### src/rtl/prime_test_pkg.sv
// Shared types and constants for the prime test responder: FSM states and the
// starting divisor/square used once the trivial cases have been ruled out.
package prime_test_pkg;

  typedef enum logic [2:0] {
    IDLE,
    CHECK,
    LOOP_TEST,
    MOD_START,
    MOD_WAIT,
    DONE
  } state_e;

  localparam int unsigned D_INIT  = 3;
  localparam int unsigned SQ_INIT = 9;

endpackage

### src/rtl/prime_test_unit_urem.sv
// Restoring unsigned remainder unit, one quotient bit per cycle; done pulses
// exactly WIDTH cycles after start with the final remainder on rem.
module seq_urem #(
  parameter int WIDTH = 32
) (
  input  logic             clk,
  input  logic             reset,
  input  logic             start,
  input  logic [WIDTH-1:0] dividend,
  input  logic [WIDTH-1:0] divisor,
  output logic [WIDTH-1:0] rem,
  output logic             done
);

  localparam int CW = $clog2(WIDTH + 1);

  logic [WIDTH-1:0] rem_q, rem_d;
  logic [WIDTH-1:0] dvd_q, dvd_d;
  logic [WIDTH-1:0] dvs_q, dvs_d;
  logic [CW-1:0]    cnt_q, cnt_d;
  logic             busy_q, busy_d;
  logic             done_q, done_d;

  // The partial remainder stays below the divisor, so after the conditional
  // subtract it always fits back into WIDTH bits.
  function automatic logic [WIDTH-1:0] urem_step(input logic [WIDTH-1:0] r,
                                                 input logic             b,
                                                 input logic [WIDTH-1:0] dv);
    logic [WIDTH:0] p;
    p = {r, b};
    if (p >= {1'b0, dv}) p = p - {1'b0, dv};
    return p[WIDTH-1:0];
  endfunction

  always_comb begin
    rem_d  = rem_q;
    dvd_d  = dvd_q;
    dvs_d  = dvs_q;
    cnt_d  = cnt_q;
    busy_d = busy_q;
    done_d = 1'b0;
    // The first bit is consumed on the start edge so done lands on cycle WIDTH.
    if (start) begin
      rem_d  = urem_step('0, dividend[WIDTH-1], divisor);
      dvd_d  = dividend << 1;
      dvs_d  = divisor;
      cnt_d  = CW'(WIDTH - 1);
      busy_d = 1'b1;
    end else if (busy_q) begin
      rem_d = urem_step(rem_q, dvd_q[WIDTH-1], dvs_q);
      dvd_d = dvd_q << 1;
      cnt_d = cnt_q - 1'b1;
      if (cnt_q == CW'(1)) begin
        busy_d = 1'b0;
        done_d = 1'b1;
      end
    end
  end

  always_ff @(posedge clk) begin
    if (reset) begin
      rem_q  <= '0;
      dvd_q  <= '0;
      dvs_q  <= '0;
      cnt_q  <= '0;
      busy_q <= 1'b0;
      done_q <= 1'b0;
    end else begin
      rem_q  <= rem_d;
      dvd_q  <= dvd_d;
      dvs_q  <= dvs_d;
      cnt_q  <= cnt_d;
      busy_q <= busy_d;
      done_q <= done_d;
    end
  end

  assign rem  = rem_q;
  assign done = done_q;

endmodule

### src/rtl/prime_test_unit.sv
// Primality-test callee for the req/busy/return handshake, trial dividing by
// odd d while d*d <= n, plus a writable counter of prime results.
module prime_test_unit
  import prime_test_pkg::*;
#(
  parameter int WIDTH = 32
) (
  input  logic             clk,
  input  logic             reset,
  input  logic [WIDTH-1:0] test_n,
  input  logic             test_req,
  output logic             test_busy,
  output logic             test_return,
  input  logic [31:0]      found_in,
  input  logic             found_we,
  output logic [31:0]      found_out
);

  localparam int W2 = 2 * WIDTH;

  state_e           state_q, state_d;
  logic [WIDTH-1:0] n_q, n_d;
  logic [WIDTH-1:0] d_q, d_d;
  logic [W2-1:0]    sq_q, sq_d;
  logic             result_q, result_d;
  logic             busy_q, busy_d;
  logic             ret_q, ret_d;
  logic [31:0]      found_q, found_d;

  logic             urem_start;
  logic [WIDTH-1:0] urem_rem;
  logic             urem_done;

  assign urem_start = (state_q == MOD_START);

  seq_urem #(.WIDTH(WIDTH)) u_urem (
    .clk      (clk),
    .reset    (reset),
    .start    (urem_start),
    .dividend (n_q),
    .divisor  (d_q),
    .rem      (urem_rem),
    .done     (urem_done)
  );

  always_comb begin
    state_d  = state_q;
    n_d      = n_q;
    d_d      = d_q;
    sq_d     = sq_q;
    result_d = result_q;
    busy_d   = busy_q;
    ret_d    = ret_q;
    found_d  = found_q;
    unique case (state_q)
      IDLE: begin
        if (test_req) begin
          n_d     = test_n;
          busy_d  = 1'b1;
          state_d = CHECK;
        end
      end
      CHECK: begin
        state_d = DONE;
        if (n_q < WIDTH'(2)) begin
          result_d = 1'b0;
        end else if (n_q == WIDTH'(2) || n_q == WIDTH'(3)) begin
          result_d = 1'b1;
        end else if (!n_q[0]) begin
          result_d = 1'b0;
        end else begin
          d_d     = WIDTH'(D_INIT);
          sq_d    = W2'(SQ_INIT);
          state_d = LOOP_TEST;
        end
      end
      LOOP_TEST: begin
        if (sq_q > {{WIDTH{1'b0}}, n_q}) begin
          result_d = 1'b1;
          state_d  = DONE;
        end else begin
          state_d = MOD_START;
        end
      end
      MOD_START: state_d = MOD_WAIT;
      MOD_WAIT: begin
        // (d+2)^2 = d^2 + 4d + 4, so the square tracks d without a multiplier.
        if (urem_done) begin
          if (urem_rem == '0) begin
            result_d = 1'b0;
            state_d  = DONE;
          end else begin
            d_d     = d_q + WIDTH'(2);
            sq_d    = sq_q + ({{WIDTH{1'b0}}, d_q} << 2) + W2'(4);
            state_d = LOOP_TEST;
          end
        end
      end
      DONE: begin
        ret_d   = result_q;
        busy_d  = 1'b0;
        state_d = IDLE;
        if (result_q) found_d = found_q + 32'd1;
      end
      default: state_d = IDLE;
    endcase
    if (found_we) found_d = found_in;
  end

  always_ff @(posedge clk) begin
    if (reset) begin
      state_q  <= IDLE;
      n_q      <= '0;
      d_q      <= '0;
      sq_q     <= '0;
      result_q <= 1'b0;
      busy_q   <= 1'b0;
      ret_q    <= 1'b0;
      found_q  <= '0;
    end else begin
      state_q  <= state_d;
      n_q      <= n_d;
      d_q      <= d_d;
      sq_q     <= sq_d;
      result_q <= result_d;
      busy_q   <= busy_d;
      ret_q    <= ret_d;
      found_q  <= found_d;
    end
  end

  assign test_busy   = busy_q;
  assign test_return = ret_q;
  assign found_out   = found_q;

endmodule

### config.mk
export PLATFORM = ihp-sg13g2
export DESIGN_NAME = prime_test_unit
export DESIGN_NICKNAME = d
export VERILOG_FILES = /design/src/rtl/prime_test_pkg.sv /design/src/rtl/prime_test_unit_urem.sv /design/src/rtl/prime_test_unit.sv
export SDC_FILE = /design/constraint.sdc
export NUM_CORES = 1
export LEC_CHECK = 0
export ABC_AREA = 1
export BUFFER_PORTS_ARGS = -buffer_cell sg13g2_buf_2
export CAP_MARGIN = 20
export CORE_ASPECT_RATIO = 1.25
export CORE_MARGIN = 20
export CORE_UTILIZATION = 56
export DETAILED_ROUTE_END_ITERATION = 10
export PLACE_DENSITY = 0.82
export SETUP_SLACK_MARGIN = 0.2
export SYNTH_ARGS = -nofsm -noshare
export SYNTH_HDL_FRONTEND = slang
export SYNTH_HIERARCHICAL = 1
export SYNTH_SLANG_ARGS = --single-unit
### constraint.sdc
create_clock -name clk -period 2.8 [get_ports clk]
set_input_delay 0.56 -clock clk [delete_from_list [all_inputs] [get_ports clk]]
set_output_delay 0.56 -clock clk [all_outputs]
set_load 0.02 [all_outputs]
### ihp-sg13g2_excerpts/config.mk
# Some lines of ihp-sg13g2/config.mk
# The design's config.mk overrides what is set with ?=.
export DONT_USE_CELLS += \
sg13g2_lgcp_1 \
sg13g2_sighold \
sg13g2_slgcp_1 \
sg13g2_dfrbp_2
export IO_PLACER_V ?= Metal2
export IO_PLACER_H ?= Metal3
export CORE_MARGIN ?= 17.5
export PLACE_DENSITY ?= 0.65
export MIN_ROUTING_LAYER    ?= Metal2
export MAX_ROUTING_LAYER    ?= Metal5
### ihp-sg13g2_excerpts/tech.lef
# Some lines of ihp-sg13g2/lef/sg13g2_tech.lef
LAYER Metal2
  TYPE ROUTING ;
  DIRECTION VERTICAL ;
  PITCH 0.48 ;
  WIDTH 0.20 ;
END Metal2
LAYER Metal3
  TYPE ROUTING ;
  DIRECTION HORIZONTAL ;
  PITCH 0.42 ;
  WIDTH 0.20 ;
END Metal3
LAYER Metal4
  TYPE ROUTING ;
  DIRECTION VERTICAL ;
  PITCH 0.48 ;
  WIDTH 0.20 ;
END Metal4
LAYER Metal5
  TYPE ROUTING ;
  DIRECTION HORIZONTAL ;
  PITCH 0.42 ;
  WIDTH 0.20 ;
END Metal5
# Some lines of ihp-sg13g2/lef/sg13g2_stdcell.lef
SITE CoreSite
  CLASS CORE ;
  SIZE 0.48 BY 3.78 ;
END CoreSite
### ihp-sg13g2_excerpts/setRC.tcl
# Some lines of ihp-sg13g2/setRC.tcl
# kohm/um and pF/um, for estimates until the routed wires are extracted.
set_layer_rc -layer Metal2 -resistance 2.53519E-03 -capacitance 1.69121E-04
set_layer_rc -layer Metal3 -resistance 1.54329E-03 -capacitance 1.82832E-04
set_layer_rc -layer Metal4 -resistance 6.31424E-04 -capacitance 1.66454E-04
set_layer_rc -layer Metal5 -resistance 6.84051E-04 -capacitance 8.57431E-05
set_wire_rc -signal -resistance 2.07259E-03 -capacitance 1.73072E-04
set_wire_rc -clock -resistance 2.48603E-03 -capacitance 1.44812E-04
### ihp-sg13g2_excerpts/cells.lib
/* Parts of the Liberty data used for synthesis and timing (excerpt, values as in the source). It
   holds, for a selection of cell families, the type with the most instances after synthesis (run
   1). It also covers part of the worst setup path after layout (run 1). Delay tables are given for
   some arcs of that path, cut to the rows and columns near its slews and loads. Everything else is
   left out. */
/* ihp-sg13g2/lib/sg13g2_stdcell_typ_1p20V_25C.lib */
library (sg13g2_stdcell_typ_1p20V_25C) {
  delay_model : table_lookup;
  capacitive_load_unit (1,pf);
  leakage_power_unit : "1pW";
  time_unit : "1ns";
  voltage_unit : "1V";
  input_threshold_pct_fall : 50;
  input_threshold_pct_rise : 50;
  nom_temperature : 25;
  nom_voltage : 1.2;
  output_threshold_pct_fall : 50;
  output_threshold_pct_rise : 50;
  slew_lower_threshold_pct_fall : 20;
  slew_lower_threshold_pct_rise : 20;
  slew_upper_threshold_pct_fall : 80;
  slew_upper_threshold_pct_rise : 80;
  operating_conditions (sg13g2_stdcell_typ_1p20V_25C) {
    process : 1;
    temperature : 25;
    voltage : 1.2;
  }
  lu_table_template (TIMING_DELAY_7x7ds1) {
    variable_1 : input_net_transition;
    variable_2 : total_output_net_capacitance;
  }
  cell (sg13g2_a21oi_1) {
    area : 9.072;
    cell_leakage_power : 114.477;
    pin (Y) {
      direction : "output";
      function : "!((A1*A2)+B1)";
      timing () {
        related_pin : "A1";
        timing_sense : negative_unate;
        timing_type : combinational;
        cell_rise (TIMING_DELAY_7x7ds1) {
          index_1 ("0.0186, 0.0966");
          index_2 ("0.001, 0.0234");
          values ( \
            "0.0469102, 0.178703", \
            "0.0726478, 0.211162" \
          );
        }
      }
    }
    pin (A1) {
      direction : "input";
      capacitance : 0.00301392;
    }
    pin (A2) {
      direction : "input";
      capacitance : 0.00304949;
    }
    pin (B1) {
      direction : "input";
      capacitance : 0.00287829;
    }
  }
  cell (sg13g2_buf_2) {
    area : 9.072;
    pin (X) {
      direction : "output";
      function : "A";
      timing () {
        related_pin : "A";
        timing_sense : positive_unate;
        timing_type : combinational;
        cell_rise (TIMING_DELAY_7x7ds1) {
          index_1 ("0.0186, 0.0966, 0.174");
          index_2 ("0.001, 0.0468, 0.078");
          values ( \
            "0.0560683, 0.126202, 0.169967", \
            "0.0935084, 0.164723, 0.20844", \
            "0.117733, 0.190429, 0.234213" \
          );
        }
      }
    }
    pin (A) {
      direction : "input";
      capacitance : 0.00261926;
    }
  }
  cell (sg13g2_dfrbpq_1) {
    area : 48.9888;
    cell_leakage_power : 510.516;
    pin (Q) {
      direction : "output";
      function : "IQ";
    }
    pin (CLK) {
      direction : "input";
      capacitance : 0.00276968;
    }
    pin (D) {
      direction : "input";
      capacitance : 0.00141962;
    }
    pin (RESET_B) {
      direction : "input";
      capacitance : 0.00508666;
    }
    ff (IQ,IQN) {
      clear : "RESET_B'";
      clocked_on : "CLK";
      next_state : "D";
    }
  }
  cell (sg13g2_dfrbpq_2) {
    area : 50.8032;
    pin (Q) {
      direction : "output";
      function : "IQ";
      timing () {
        related_pin : "CLK";
        timing_sense : non_unate;
        timing_type : rising_edge;
        cell_fall (TIMING_DELAY_7x7ds1) {
          index_1 ("0.0186, 0.0966");
          index_2 ("0.001, 0.0468");
          values ( \
            "0.166796, 0.229169", \
            "0.204373, 0.266674" \
          );
        }
      }
    }
    pin (CLK) {
      direction : "input";
      capacitance : 0.00277906;
    }
    pin (D) {
      direction : "input";
      capacitance : 0.00142328;
    }
    pin (RESET_B) {
      direction : "input";
      capacitance : 0.00513072;
    }
    ff (IQ,IQN) {
      clear : "RESET_B'";
      clocked_on : "CLK";
      next_state : "D";
    }
  }
  cell (sg13g2_inv_1) {
    area : 5.4432;
    cell_leakage_power : 63.0032;
    pin (Y) {
      direction : "output";
      function : "!(A)";
    }
    pin (A) {
      direction : "input";
      capacitance : 0.00286745;
    }
  }
  cell (sg13g2_inv_4) {
    area : 10.8864;
    pin (Y) {
      direction : "output";
      function : "!(A)";
      timing () {
        related_pin : "A";
        timing_sense : negative_unate;
        timing_type : combinational;
        cell_rise (TIMING_DELAY_7x7ds1) {
          index_1 ("0.0186, 0.0966, 0.174");
          index_2 ("0.001, 0.0936");
          values ( \
            "0.01671, 0.0844096", \
            "0.031066, 0.126824", \
            "0.0379709, 0.16034" \
          );
        }
      }
    }
    pin (A) {
      direction : "input";
      capacitance : 0.0112211;
    }
  }
  cell (sg13g2_nand2_1) {
    area : 7.2576;
    cell_leakage_power : 81.2456;
    pin (Y) {
      direction : "output";
      function : "!(A*B)";
    }
    pin (A) {
      direction : "input";
      capacitance : 0.00288593;
    }
    pin (B) {
      direction : "input";
      capacitance : 0.00297812;
    }
  }
  cell (sg13g2_nand2_2) {
    area : 10.8864;
    pin (Y) {
      direction : "output";
      function : "!(A*B)";
      timing () {
        related_pin : "A";
        timing_sense : negative_unate;
        timing_type : combinational;
        cell_fall (TIMING_DELAY_7x7ds1) {
          index_1 ("0.0186, 0.0966, 0.174");
          index_2 ("0.001, 0.0468");
          values ( \
            "0.027759, 0.128487", \
            "0.0486642, 0.169885", \
            "0.0604594, 0.205843" \
          );
        }
      }
    }
    pin (A) {
      direction : "input";
      capacitance : 0.00559162;
    }
    pin (B) {
      direction : "input";
      capacitance : 0.00571313;
    }
  }
  cell (sg13g2_nor2_1) {
    area : 7.2576;
    cell_leakage_power : 82.9235;
    pin (Y) {
      direction : "output";
      function : "!(A+B)";
    }
    pin (A) {
      direction : "input";
      capacitance : 0.00304068;
    }
    pin (B) {
      direction : "input";
      capacitance : 0.00291906;
    }
  }
  cell (sg13g2_o21ai_1) {
    area : 9.072;
    pin (Y) {
      direction : "output";
      function : "!((A1+A2)*B1)";
      timing () {
        related_pin : "A1";
        timing_sense : negative_unate;
        timing_type : combinational;
        cell_rise (TIMING_DELAY_7x7ds1) {
          index_1 ("0.0186, 0.0966");
          index_2 ("0.001, 0.0234, 0.039");
          values ( \
            "0.0668415, 0.223627, 0.330984", \
            "0.0953483, 0.256032, 0.363672" \
          );
        }
      }
    }
    pin (A1) {
      direction : "input";
      capacitance : 0.00337155;
    }
    pin (A2) {
      direction : "input";
      capacitance : 0.0033406;
    }
    pin (B1) {
      direction : "input";
      capacitance : 0.00320963;
    }
  }
}
**After elaboration in Yosys (flattened, before gate mapping)**

Index checks and enable logic that the tools add are counted.

- Word-level logic and storage cells: 105
- Register bits: 269
- Output and inout bits: 34
- Input bits: 68

- Multiplexer cells: 44
- Order comparisons: 4
- Add/subtract/negate cells: 7
- Bitwise operators: 1
- Equality and inequality tests: 17
- Reductions and logical operators: 17

Operators with widths:

| cell | count |
|---|---|
| $mux 32 | 14 |
| $mux 64 | 5 |
| $pmux 64 s2 | 1 |
| $add 64x3->64 const B | 1 |
| $add 64x34->64 | 1 |
| $eq 32x2->1 const B | 2 |
| $gt 64x32->1 | 1 |
| $pmux 32 s2 | 1 |
| $ge 33x32->1 | 1 |
| $add 32x1->32 const B | 1 |
| $add 32x2->32 const B | 1 |
| $ge 1x32->1 | 1 |
| $logic_not 32->1 | 1 |
| $lt 32x2->1 const B | 1 |
| $sub 1x32->32 | 1 |
| $sub 32x32->32 | 1 |
| $mux 3 | 7 |
| $pmux 3 s5 | 1 |
| $ne 2x2->1 const B | 7 |
| $mux 1 | 11 |
| $mux 5 | 2 |
| $reduce_bool 2->1 | 5 |
| $reduce_and 2->1 | 4 |
| $eq 3x2->1 const B | 2 |
| other kinds (16) | 17 |

**Logic depth before layout (Yosys ltp)**

Gate-level depths: netlist (run 1).

- Depth in word-level cells: 5
- Depth in mapped cells: 38
- Mapped depth without buffers: 38

**By module**

Netlist (run 1), hierarchy kept.

Modules (own cells, without submodules):

| module | area each (µm²) | sequential area each (µm²) | cells each | times used |
|---|---|---|---|---|
| prime_test_unit | 19,459.5 | 8,034.2 | 1,520 | 1 |
| seq_urem | 11,162.7 | 5,045.8 | 800 | 1 |

**Least setup slack after synthesis (run 1)**

No wires, ideal clock.

- Path kind: register to register
- From: register found_q[0], in the netlist found_out[0]
- To: register found_q[31], in the netlist found_out[31]
- Arrival time: 2,692 ps
- Buffers on the path: 0
- Path slack: -18 ps
- Data required time: 2,674 ps
- Clock period less this slack: 2,818 ps
- Cell stages (with the launch flop): 28
- Setup time: 126 ps
- Path through: dfrbpq_1 nand3_1 nor2b_2 nand2_2 nor2_2 nand3_1 nor2_2 nand2_2 nor2_2 nand3_1 nor2_2 nand3_1 nor2_2 nand3_1 nand2b_2 nor2_2 nand3_1 nor2_2 nand3_1 nor2_2 nand3_1 nand2b_2 nor2_2 inv_2 nand2_2 nand3_1 nand2b_2 a21oi_2

- Word-level cells in the longest chain between the ends: 4

Ends and longest elaborated chain:

| what | line | source |
|---|---|---|
| start: declaration | prime_test_unit.sv:28 | `logic [31:0] found_q, found_d;` |
| start signal: assignment | prime_test_unit.sv:128 | `found_q <= found_d;` |
| $add 32x1->32 | prime_test_unit.sv:103 | `if (result_q) found_d = found_q + 32'd1;` |
| $mux 32 | prime_test_unit.sv:103 |  |
| $mux 32 | prime_test_unit.sv:55 | `unique case (state_q)` |
| $mux 32 | prime_test_unit.sv:107 | `if (found_we) found_d = found_in;` |

Every way passes these cells. The select of a mux whose other input is x is not followed.
A chain may end at the register's enable or synchronous reset.

**Worst setup path after layout (run 1)**

- From: register u_urem.dvs_q[0]
- To: register u_urem.rem_q[5], in the netlist u_urem/rem[5]

- Word-level cells in the longest chain between the ends: 4
- Elaborated cells between the ends (all ways): 5
- Classes of those cells: 1 x add/sub; 1 x order compare; 3 x mux

Ends and longest elaborated chain:

| what | line | source |
|---|---|---|
| start: declaration | prime_test_unit_urem.sv:19 | `logic [WIDTH-1:0] dvs_q, dvs_d;` |
| start signal: assignment | prime_test_unit_urem.sv:71 | `dvs_q <= dvs_d;` |
| $sub 32x32->32 / $ge 33x32->1 (equally long branches) | prime_test_unit_urem.sv:31 | `if (p >= {1'b0, dv}) p = p - {1'b0, dv};` |
| $mux 32 * | prime_test_unit_urem.sv:31 |  |
| $mux 32 * | prime_test_unit_urem.sv:49 | `end else if (busy_q) begin` |
| $mux 32 * | prime_test_unit_urem.sv:43 | `if (start) begin` |
| end signal: assignment | prime_test_unit_urem.sv:69 | `rem_q <= rem_d;` |
| end: declaration | prime_test_unit_urem.sv:17 | `logic [WIDTH-1:0] rem_q, rem_d;` |

Mark *: on every way between the ends. The rest lies on a longest branch, timed or not. The select of a mux whose other input is x is not followed.

**Cells and area after synthesis (run 1), for the excerpt's cell types**

Instances and area:

| cell | count | total area (µm²) |
|---|---|---|
| nand2_1 | 336 | 2,438.6 |
| a21oi_1 | 326 | 2,957.5 |
| inv_1 | 295 | 1,605.7 |
| dfrbpq_1 | 267 | 13,080.0 |
| nor2_1 | 223 | 1,618.4 |
| o21ai_1 | 175 | 1,587.6 |
| nand2_2 | 32 | 348.4 |
| inv_4 | 2 | 21.8 |
| types not in the excerpt (25) | 664 | 6,964.2 |
| all cells | 2,320 | 30,622.2 |

**Slew, load and delay along the final worst setup path (run 1)**

With extracted wires. A load is pins plus wire; the timer also models wire resistance, so a delay can differ from the table's value at that load.

- Path kind: register to register
- Launch clock arrival: 0.3008 ns

Arc by arc:

| cell | arc | transitions | wire delay to the input (ns) | slew at the input (ns) | fanout | load (pF) | cell delay (ns) |
|---|---|---|---|---|---|---|---|
| dfrbpq_2 | CLK->Q | rise->fall | 0.0000 | 0.0249 | 2 | 0.0174 | 0.1920 |
| inv_4 | A->Y | fall->rise | 0.0002 | 0.0394 | 1 | 0.0064 | 0.0249 |
| nor2_2 | A->Y | rise->fall | 0.0000 | 0.0179 | 2 | 0.0095 | 0.0337 |
| o21ai_1 | A1->Y | fall->rise | 0.0001 | 0.0252 | 2 | 0.0142 | 0.1614 |
| nand2_2 | A->Y | rise->fall | 0.0003 | 0.1685 | 1 | 0.0062 | 0.0760 |
| nand2_2 | A->Y | fall->rise | 0.0000 | 0.0548 | 2 | 0.0161 | 0.0545 |
| nand2_2 | A->Y | rise->fall | 0.0002 | 0.0512 | 2 | 0.0132 | 0.0654 |
| a21oi_2 | A1->Y | fall->rise | 0.0003 | 0.0542 | 2 | 0.0119 | 0.0871 |
| buf_1 | A->X | rise->rise | 0.0001 | 0.0785 | 1 | 0.0061 | 0.0902 |
| buf_2 | A->X | rise->rise | 0.0001 | 0.0358 | 1 | 0.0099 | 0.0780 |
| buf_2 | A->X | rise->rise | 0.0002 | 0.0318 | 1 | 0.0063 | 0.0706 |
| buf_2 | A->X | rise->rise | 0.0001 | 0.0252 | 1 | 0.0050 | 0.0654 |
| [... 18 more ...] | -- | -- | -- | -- | -- | -- | -- |
| buf_1 | A->X | rise->rise | 0.0001 | 0.0331 | 1 | 0.0042 | 0.0652 |
| buf_1 | A->X | rise->rise | 0.0000 | 0.0271 | 1 | 0.0030 | 0.0592 |
| buf_1 | A->X | rise->rise | 0.0000 | 0.0226 | 1 | 0.0088 | 0.0742 |
| buf_1 | A->X | rise->rise | 0.0002 | 0.0444 | 1 | 0.0069 | 0.0781 |
| buf_1 | A->X | rise->rise | 0.0001 | 0.0378 | 1 | 0.0053 | 0.0705 |
| buf_1 | A->X | rise->rise | 0.0000 | 0.0314 | 1 | 0.0037 | 0.0631 |
| buf_1 | A->X | rise->rise | 0.0000 | 0.0253 | 1 | 0.0044 | 0.0624 |
| buf_2 | A->X | rise->rise | 0.0000 | 0.0276 | 1 | 0.0082 | 0.0714 |
| buf_2 | A->X | rise->rise | 0.0001 | 0.0284 | 1 | 0.0074 | 0.0706 |
| xor2_1 | B->X | rise->rise | 0.0001 | 0.0270 | 1 | 0.0081 | 0.1187 |
| o21ai_1 | A1->Y | rise->fall | 0.0001 | 0.1015 | 1 | 0.0036 | 0.0863 |
| a21oi_1 | A1->Y | fall->rise | 0.0000 | 0.0487 | 1 | 0.0027 | 0.0672 |

- Arrival time: 3.4844 ns
- Data required time: 2.9788 ns
- Path slack: -0.5057 ns

==> run_results.csv, run 1 <==
group,metric,value,unit
status,outcome,"complete, but fails checks",
status,violations,"setup timing",
clock_tree,h-tree-depth,3,
sta,max_freq,303,MHz
yosys,ys.warnings.count,4,
worst_setup_path,cp_max_fo,2,
placed_design,placed_area,33900,um2
flow_run,cap_violations,0,
yosys,synth_xor_area_share,4.03,%
worst_setup_path,crit_path_end_kind,"flip-flop",
yosys,synth_largest_area_cell,"dfrbpq_1",
routing,wl_metal4,10300,um
floorplanning,num_tap_cells,0,
sta,rsz0062_at_grt,"true",
yosys,synth.area.mux_share,0,%
placed_design,dpl.hpwl,50300,um
floorplanning,row_count,68,
yosys,yosysUniqueCellTypes,33,
pwr,static-leakage-power,1170,nW
clock_tree,cts_tree,"done",
final_layout,diodes,0,
floorplanning,initial_core_util,57.1,%
final_layout,nFillCells,2295,
sta,drv_fanout,0,
global_routing,overflow,0,
final_layout,fin_util,73.5,%
routing,drt_iter0_markers,2031,
pwr,ir_worst_vdd,0.0251,V
pwr,p_per_area,423,nW/um2
routing,wirelength,78400,um
yosys,syn_area,30600,um2
global_routing,grt_max_degree,9,
sta,maxSlewHeadroom,82.6,%
global_routing,grt_pass1_vias,17100,
sta,fin_hold_ws,297,ps
yosys,synth_compound_area_share,19.3,%
sta,finalCritPeriodShare,118,%
placed_design,io_buffers,101,
floorplanning,die_h,301,um
yosys,synth-seq-area-share,42.7,%
yosys,yosys.area_share.simple,25.8,%
sta,setup_viol,40,
yosys,synth_comb_area_leader,"simple AND/OR/NAND/NOR gates",
placed_design,dp.cells,2759,
global_routing,grt.total_usage,12.4,%
worst_setup_path,crit_top_cell,"buf_1",
sta,layout_setup_ws,-506,ps
worst_setup_path,crit_path_start_kind,"flip-flop",
sta,worstMarginPinSlew,437,ps
clock_tree,numCtsBuffers,43,
worst_setup_path,slowest_stage,"dfrbpq_2",
floorplanning,core_area,53700,um2
routing,avgViaCountPerCell,6.35,
floorplanning,dieArea,75100,um2
routing,ant_nets,0,
clock_tree,clock_path_buffers,3,
routing,wl_per_cell,25.5,um
final_layout,nets,3140,
routing,vias,19500,
routing,wl_metal2,40000,um
clock_tree,root_buffer,"buf_8",
routing,dr_wl_metal3,28000,um
yosys,synthTopCellsByArea,"dfrbpq_1 43%, a21oi_1 9.7%, nand2_1 8.0%",
global_routing,grt_pass1_wl,112000,um
final_layout,synthToLayoutAreaGrowth,28.8,%
yosys,ys_seq_elements,267,
clock_tree,cts.clk_slew.worst_paths,30,ps
yosys,synth_cells,2320,
worst_setup_path,cpPeakStageDelay,190,ps
worst_setup_path,crit_type,"reg2reg",
sta,final_hold_viol_count,0,
yosys,synth.avg_cell_area,13.2,um2
global_routing,grt_antenna_before_repair,0,
sta,fin_setup_tns,-12940,ps
worst_setup_path,cp_data_required_time,2980,ps
final_layout,final_cells,3077,
routing,drc,0,
floorplanning,chipWidth,249,um
pwr,total_power,16.7,mW
clock_tree,cts_sinks,267,
yosys,synth_top_area_share,42.7,%
worst_setup_path,crit_arrival,3480,ps
final_layout,final_layout_size_suffix_gt1_share,15.7,%
clock_tree,cts_hold_buf,0,
placed_design,finalWeightedCongestion,0.561,
floorplanning,io_pins,102,
sta,drv_slew,0,
sta,fin_crit,3310,ps
placed_design,place_worst_setup_slack,-48.5,ps
clock_tree,clk_latency,310,ps
sta,clock_skew,16.2,ps
worst_hold_path,hold_class,"reg2reg",
final_layout,design_area,39400,um2
routing,drt_first_pass_iters,5,
[power by group]
group	switching (mW)	internal, mW
Combinational	3.56	3.75
Clock	1.19	2.35
Sequential	0.219	5.60
[metal layers]
layer	vias to the layer above	GRT usage, %	share of wire, %
Metal3	1536	16.3	36
Metal1	9179	-	-
Metal5	-	0	0.096
Metal4	24	1.54	13
Metal2	8791	34.1	51
[state kept, by name, indices dropped and copies added, names as in the netlist]
| signal | flops |
|---|---|
| u_urem/cnt_q | 6 |
| test_busy | 1 |
| test_return | 1 |
| found_out | 32 |
| d_q | 31 |
| result_q | 1 |
| n_q | 32 |
| u_urem/dvs_q | 32 |
| u_urem/done | 1 |
| sq_q | 63 |
| state_q | 3 |
| u_urem/rem | 32 |
| u_urem/busy_q | 1 |
| u_urem/dvd_q | 31 |
[cells in the mapped netlist]
master / count
nor3_1: 86
nand2_2: 32
a22oi_1: 81
nand3b_1: 11
nor2b_1: 35
nor3_2: 2
buf_4: 3
nand4_1: 20
nand2b_2: 3
a221oi_1: 11
buf_8: 6
xnor2_1: 39
inv_1: 295
nor4_1: 37
buf_1: 92
nand2b_1: 44
a21oi_1: 326
nor2b_2: 1
tiehi: 2
nand2_1: 336
xor2_1: 46
a21o_1: 2
inv_2: 2
nor2_1: 223
nand3_1: 83
dlygate4sd2_1: 1
dfrbpq_1: 267
and2_1: 19
and3_1: 7
inv_4: 2
a21oi_2: 20
nor2_2: 11
o21ai_1: 175
[cell type report]
type                            count  area (um2)  share of cell area [%]
Multi-Input combinational cell   1650       15600                    39.6
Tie cell                          267        1940                    4.91
Clock buffer                       50        2070                    5.25
Timing Repair Buffer              544        5060                    12.8
Inverter                          299        1650                    4.19
Sequential cell                   267       13100                    33.2
[worst max-delay path, delay by kind of cell, from the launching register on]
kind | cells | cell delay, ps
xor+xnor | 1 | 120
compound gates | 4 | 410
buf+inv | 32 | 2240
simple gates | 4 | 230
flops | 1 | 190
[cell families (layout without fill, tap and decap cells)]
| group | after synthesis | in the layout |
|---|---|---|
| buffers and inverters | 401 | 893 |
| XOR/XNOR | 85 | 85 |
| other | 2 | 267 |
| AND/OR/NAND/NOR | 950 | 950 |
| flip-flops | 267 | 267 |
| AO/OA/AOI/OAI | 615 | 615 |
[repair_timing]
| action | CTS | global route |
|---|---|---|
| setup buffers | 190 | 78 |
| endpoints found under the setup margin | 62 | 86 |
| resized for setup | 96 | 203 |
| pin swaps | 30 | 80 |
[layout by cell type, fill, tap and decap left out, drive strengths merged, types with 11 or more instances in the layout]
| cell | count |
|---|---|
| and2 | 19 |
| nor2 | 234 |
| nand3 | 83 |
| xnor2 | 39 |
| inv | 299 |
| nand2 | 368 |
| a22oi | 81 |
| a21oi | 346 |
| a221oi | 11 |
| buf | 594 |
| dfrbpq | 267 |
| xor2 | 46 |
| nor2b | 36 |
| nor4 | 37 |
| o21ai | 175 |
| nand2b | 47 |
| tiehi | 267 |
| nand4 | 20 |
| nor3 | 88 |
| nand3b | 11 |
[final timing paths]
check,start,end,slack (ps),cells past startpoint
setup / recovery,u_urem/dvs_q[0],u_urem/rem[5],-510,41
hold / removal,sq_q[50],sq_q[50],300,2
setup reg to reg,u_urem/dvs_q[0],u_urem/rem[5],-510,41
hold reg to reg,sq_q[50],sq_q[50],300,2
No activity file was read; power rests on OpenSTA's default activity.
==> run 2, diff against run 1 <==
--- a/config.mk
+++ b/config.mk
@@ -11,9 +11,11 @@
 export CORE_ASPECT_RATIO = 1.25
 export CORE_MARGIN = 20
 export CORE_UTILIZATION = 56
+export CTS_CLUSTER_DIAMETER = 30
 export DETAILED_ROUTE_END_ITERATION = 10
 export PLACE_DENSITY = 0.82
 export SETUP_SLACK_MARGIN = 0.2
+export SKIP_CTS_REPAIR_TIMING = 1
 export SYNTH_ARGS = -nofsm -noshare
 export SYNTH_HDL_FRONTEND = slang
 export SYNTH_HIERARCHICAL = 1
==> run_results.csv, run 2 (synthesis results as in run 1) <==
group,metric,value,unit
status,outcome,"complete, but fails checks",
status,violations,"fanout limit, setup timing",
final_layout,nets,3011,
final_layout,layout_commonest_cell,"a21oi_1",
global_routing,grt_pass1_wl,104000,um
clock_tree,numCtsBuffers,91,
worst_hold_path,hold_depth,2,
final_layout,largest_register_ffs,63,
sta,drv_slew,0,
sta,fin_hold_ws,300,ps
flow_run,cap_violations,0,
placed_design,place_worst_setup_slack,-48.5,ps
worst_setup_path,crit_arrival,3330,ps
pwr,p_per_area,464,nW/um2
sta,maxSlewHeadroom,82.0,%
global_routing,grt_max_degree,17,
floorplanning,io_pins,102,
pwr,static-leakage-power,1150,nW
placed_design,io_buffers,101,
clock_tree,root_buffer,"buf_8",
worst_setup_path,crit_path_start_kind,"flip-flop",
routing,wl_per_cell,24.1,um
pwr,intPower,13.8,mW
worst_setup_path,crit_type,"reg2reg",
final_layout,final_cell_mix,"309 x a21oi_1, 306 x inv_1, 270 x nand2_1",
routing,wirelength,72200,um
final_layout,final_cells,2999,
global_routing,grt_pass1_vias,16200,
final_layout,diodes,0,
clock_tree,clock_path_buffers,3,
routing,ant_nets,0,
floorplanning,chipWidth,249,um
clock_tree,cts.clk_slew.worst_paths,20,ps
placed_design,dp.cells,2759,
global_routing,overflow,0,
sta,finalCritPeriodShare,109,%
routing,wl_metal2,38800,um
routing,vias,18500,
floorplanning,dieArea,75100,um2
placed_design,placed_area,33900,um2
clock_tree,cts_tree,"done",
routing,drc,0,
clock_tree,cts_sinks,267,
floorplanning,num_tap_cells,0,
sta,fin_crit,3060,ps
clock_tree,h-tree-depth,4,
pwr,ir_worst_vdd,0.0399,V
final_layout,fin_util,75.7,%
floorplanning,core_area,53700,um2
pwr,switching_share,26.9,%
final_layout,design_area,40600,um2
sta,final_hold_viol_count,0,
placed_design,dpl.hpwl,50300,um
global_routing,grt_antenna_before_repair,0,
routing,drt_iter0_markers,1467,
sta,layout_setup_ws,-259,ps
pwr,power.switching,5.08,mW
sta,worstMarginPinSlew,453,ps
routing,dr_wl_metal3,26400,um
sta,clock_skew,6.02,ps
final_layout,final_layout_size_suffix_gt1_share,16.2,%
pwr,clock_power_share,38.4,%
routing,avgViaCountPerCell,6.15,
pwr,power_frac_comb,30.7,%
final_layout,regMostFlops,"sq_q",
floorplanning,initial_core_util,57.1,%
floorplanning,die_h,301,um
pwr,pwr-share-seq,30.9,%
routing,drt_first_pass_iters,5,
sta,rsz0062_at_grt,"true",
sta,setup_viol,30,
routing,wl_metal4,6910,um
global_routing,grt.total_usage,11.6,%
worst_setup_path,rr_worst_depth,27,
sta,drv_fanout,1,
final_layout,synthToLayoutAreaGrowth,32.7,%
clock_tree,clk_latency,400,ps
worst_setup_path,cp_data_required_time,3080,ps
floorplanning,row_count,68,
worst_setup_path,cp_max_fo,3,
placed_design,finalWeightedCongestion,0.561,
sta,max_freq,327,MHz
worst_setup_path,crit_path_end_kind,"flip-flop",
worst_hold_path,hold_class,"reg2reg",
==> run 2: cell count changes in the layout (fill, tap and decap cells not counted), sizes merged <==
cell / delta
buf: -119
inv: +41
==> run 2: path summary, 6_finish.rpt <==
path / slack [ps] / startpoint / endpoint
min: 300 / sq_q[50] / sq_q[50]
max: -260 / found_out[2] / found_out[31]
max reg2reg: -260 / found_out[2] / found_out[31]
min reg2reg: 300 / sq_q[50] / sq_q[50]
==> run 2: layout make-up <==
type                    count  area, um2
flip-flops and latches    267      13100
multi-input cells        1650      15600
clock buffers             108       4660
tie cells                 267       1940
repair buffers            367       3410
inverters                 299       1650
clock inverters            41        292
fillers                  2172      13000
==> run 2: metrics by stage <==
stage                     setup TNS, ps  power, mW
after floorplan                       0       8.59
after global placement                0       9.27
after detailed placement           -537       9.38
after CTS                         -1500       16.6
after global routing              -9380       19.5
final                             -1710       18.9
==> run 2: worst max-delay path, cell delays in order (launching register included) <==
cell and delay (ps):
dfrbpq_2 190, nand3_1 140, nor2b_2 90, nand2_2 60, nor2_2 60, nand3_1 110
nor2_2 110, nand2_2 80, nor2_2 80, nand3_1 110, nor2_2 100, nand3_1 150
nor2_2 100, nand3_1 110, nand2b_2 150, nor2_2 100, nand3_1 180, nor2_2 120
nand3_1 160, nor2_2 120, nand3_1 120, nand2b_2 160, nor2_2 90, inv_2 40
nand2_2 30, nand3_1 90, nand2b_2 50, a21oi_2 40
==> run 2: power by group through the flow <==
stage,sequential (mW),clock [mW],combinational (mW)
after floorplan,5.78,0,2.80
after global placement,5.83,0,3.44
after detailed placement,5.85,0,3.53
after CTS,5.81,7.25,3.57
after global routing,5.85,7.46,6.15
final,5.82,7.24,5.79
==> run 2: layer usage <==
layer | share of wire, % | vias up | GRT usage (%)
Metal1 | - | 8990 | -
Metal5 | 0.13 | - | 0
Metal4 | 9.6 | 11 | 0.703
Metal3 | 37 | 1153 | 15.5
Metal2 | 54 | 8300 | 32.0
==> run 3, diff against run 2 <==
--- a/config.mk
+++ b/config.mk
@@ -18,5 +18,4 @@
 export SKIP_CTS_REPAIR_TIMING = 1
 export SYNTH_ARGS = -nofsm -noshare
 export SYNTH_HDL_FRONTEND = slang
-export SYNTH_HIERARCHICAL = 1
 export SYNTH_SLANG_ARGS = --single-unit
==> run_results.csv, run 3 <==
group,metric,value,unit
status,outcome,"complete, but fails checks",
status,violations,"fanout limit, setup timing",
final_layout,layout_commonest_cell,"buf_1",
floorplanning,row_count,69,
worst_hold_path,min-delay-start,"test_busy",
pwr,switching_share,27.0,%
worst_setup_path,slowest_stage,"dfrbpq_2",
floorplanning,dieArea,76400,um2
sta,layout_setup_ws,-710,ps
routing,wl_metal2,42300,um
worst_setup_path,cp_data_required_time,3070,ps
sta,fin_setup_tns,-14270,ps
pwr,ir_worst_vdd,0.0310,V
clock_tree,cts.clk_slew.worst_paths,20,ps
sta,drv_fanout,1,
sta,fin_crit,3510,ps
worst_setup_path,crit_start,"found_out[1]",
worst_setup_path,crit_arrival,3780,ps
worst_setup_path,cp_max_fo,3,
routing,drt_first_pass_iters,5,
worst_setup_path,crit_path_end_kind,"flip-flop",
yosys,synth_ff_type,"dfrbpq_1",
yosys,ys_seq_elements,267,
yosys,synth.avg_cell_area,13.2,um2
final_layout,synthToLayoutAreaGrowth,33.7,%
clock_tree,clk_latency,410,ps
floorplanning,num_tap_cells,0,
clock_tree,clock_path_buffers,3,
sta,worstMarginPinSlew,493,ps
pwr,clock_power_share,38.7,%
sta,finalCritPeriodShare,125,%
global_routing,grt_pass1_vias,16400,
worst_setup_path,r2r_start,"found_out[1]",
routing,vias,19700,
floorplanning,initial_core_util,56.9,%
pwr,p_per_area,461,nW/um2
global_routing,grt_max_degree,17,
final_layout,final_layout_size_suffix_gt1_share,18.2,%
yosys,synth-seq-area-share,41.9,%
final_layout,largest_register_ffs,63,
worst_setup_path,critPathBufInv,14,
yosys,yosysUniqueCellTypes,34,
clock_tree,root_buffer,"buf_8",
pwr,power.switching,5.20,mW
yosys,synth_common_cells,"301 x inv_1, 299 x a21oi_1, 283 x nor2_1",
global_routing,grt_antenna_before_repair,0,
global_routing,grt_pass1_wl,107000,um
clock_tree,cts_tree,"done",
worst_setup_path,critPathTopFamily,"simple AND/OR/NAND/NOR gates",
sta,setup_viol,80,
global_routing,overflow,0,
global_routing,grt.total_usage,11.7,%
pwr,intPower,14.1,mW
final_layout,nFillCells,2034,
yosys,ys.warnings.count,1,
routing,wirelength,83900,um
floorplanning,io_pins,102,
clock_tree,h-tree-depth,4,
floorplanning,chipWidth,251,um
routing,drt_iter0_markers,1997,
sta,clock_skew,21.9,ps
final_layout,nets,3124,
pwr,static-leakage-power,1210,nW
worst_setup_path,crit_type,"reg2reg",
sta,drv_slew,0,
placed_design,io_buffers,101,
yosys,synthTopCellsByArea,"dfrbpq_1 42%, a21oi_1 8.7%, nor2_1 6.6%",
clock_tree,numCtsBuffers,86,
pwr,pwr-share-seq,30.0,%
sta,fin_hold_ws,302,ps
flow_run,cap_violations,0,
routing,dr_wl_metal3,28800,um
sta,final_hold_viol_count,0,
routing,drc,0,
floorplanning,die_h,304,um
final_layout,diodes,0,
sta,maxSlewHeadroom,80.4,%
worst_setup_path,crit_path_start_kind,"flip-flop",
routing,wl_metal4,12500,um
yosys,synth_top_area_share,41.9,%
floorplanning,core_area,55000,um2
placed_design,dpl.hpwl,51500,um
yosys,synth_largest_area_cell,"dfrbpq_1",
routing,avgViaCountPerCell,6.34,
pwr,power_frac_comb,31.3,%
sta,rsz0062_at_grt,"true",
final_layout,fin_util,76.0,%
yosys,synth_cells,2376,
final_layout,regMostFlops,"sq_q",
routing,ant_nets,0,
final_layout,final_cell_mix,"350 x buf_1, 289 x inv_1, 267 x tiehi",
clock_tree,cts_sinks,267,
worst_hold_path,hold_class,"reg2reg",
sta,max_freq,285,MHz
yosys,syn_area,31200,um2
worst_setup_path,crit_top_cell,"nor2_2",
pwr,total_power,19.3,mW
routing,wl_per_cell,27.0,um
placed_design,finalWeightedCongestion,0.482,
worst_setup_path,cpPeakStageDelay,190,ps
yosys,synth.most_common_cell,"inv_1",
-- run 3: changes by cell type in the layout (fill, tap and decap cells not counted), moves of 13 or more --
| cell | previous run | this run |
|---|---|---|
| nand2_1 | 270 | 216 |
| nor3_1 | 70 | 53 |
| a22oi_1 | 81 | 52 |
| inv_1 | 306 | 289 |
| inv_2 | 26 | 49 |
| buf_1 | 232 | 350 |
| nor2_1 | 200 | 255 |
| a221oi_1 | 11 | 40 |
| buf_2 | 111 | 135 |
| a21oi_2 | 37 | 51 |
| nor2_2 | 34 | 51 |
| a21oi_1 | 309 | 251 |
| o21ai_1 | 175 | 188 |
-- run 3: final timing paths --
| check | to | slack [ps] | cells after the start |
|---|---|---|---|
| worst max-delay path | found_out[30] | -710 | 45 |
| worst min-delay path | test_busy | 300 | 2 |
| worst max register to register | found_out[30] | -710 | 45 |
| worst min register to register | test_busy | 300 | 2 |
-- run 3: cell type report --
class	instances	area, um2	area share [%]
multi-input cells	1606	15300	36.7
tie cells	267	1940	4.64
clock buffers	112	4840	11.6
clock inverters	28	207	0.495
inverters	319	1830	4.37
repair buffers	509	4540	10.9
flip-flops and latches	267	13100	31.3
-- run 3: power groups by stage --
| stage | logic (mW) | registers, mW | clock network [mW] |
|---|---|---|---|
| floorplan | 2.70 | 5.75 | 0 |
| global placement | 3.29 | 5.80 | 0 |
| detailed placement | 3.39 | 5.81 | 0 |
| CTS | 3.47 | 5.77 | 7.43 |
| global route | 6.33 | 5.81 | 7.65 |
| finish | 6.03 | 5.79 | 7.46 |
-- run 3: metrics by stage --
step                setup WS, ps  cell area [um2]  std cells
floorplan                  -11.3            33200       2642
global placement           -16.5            34300       2806
detailed placement          -136            34300       2806
CTS                         -198            39300       2946
global route                -892            41800       3108
finish                      -710            41800       3108
-- run 3: tightest hold or removal path, stage by stage, from the launching register on --
cell and delay (ps):
dfrbpq_1 170, nand2_1 40, a21oi_1 50
-- run 3: cells by family after synthesis --
family,synth area share (%)
buf+inv,11.2
other cells,0.0232
compound gates,18.1
simple gates,24.9
xor+xnor,3.90
flops,41.9
-- run 3: metal layers --
| layer | track usage, % | vias to the layer above | share of wire [%] |
|---|---|---|---|
| Metal2 | 32.0 | 8974 | 50 |
| Metal4 | 0.817 | 38 | 15 |
| Metal3 | 15.7 | 1580 | 34 |
| Metal1 | - | 9127 | - |
| Metal5 | 0 | - | 0.33 |
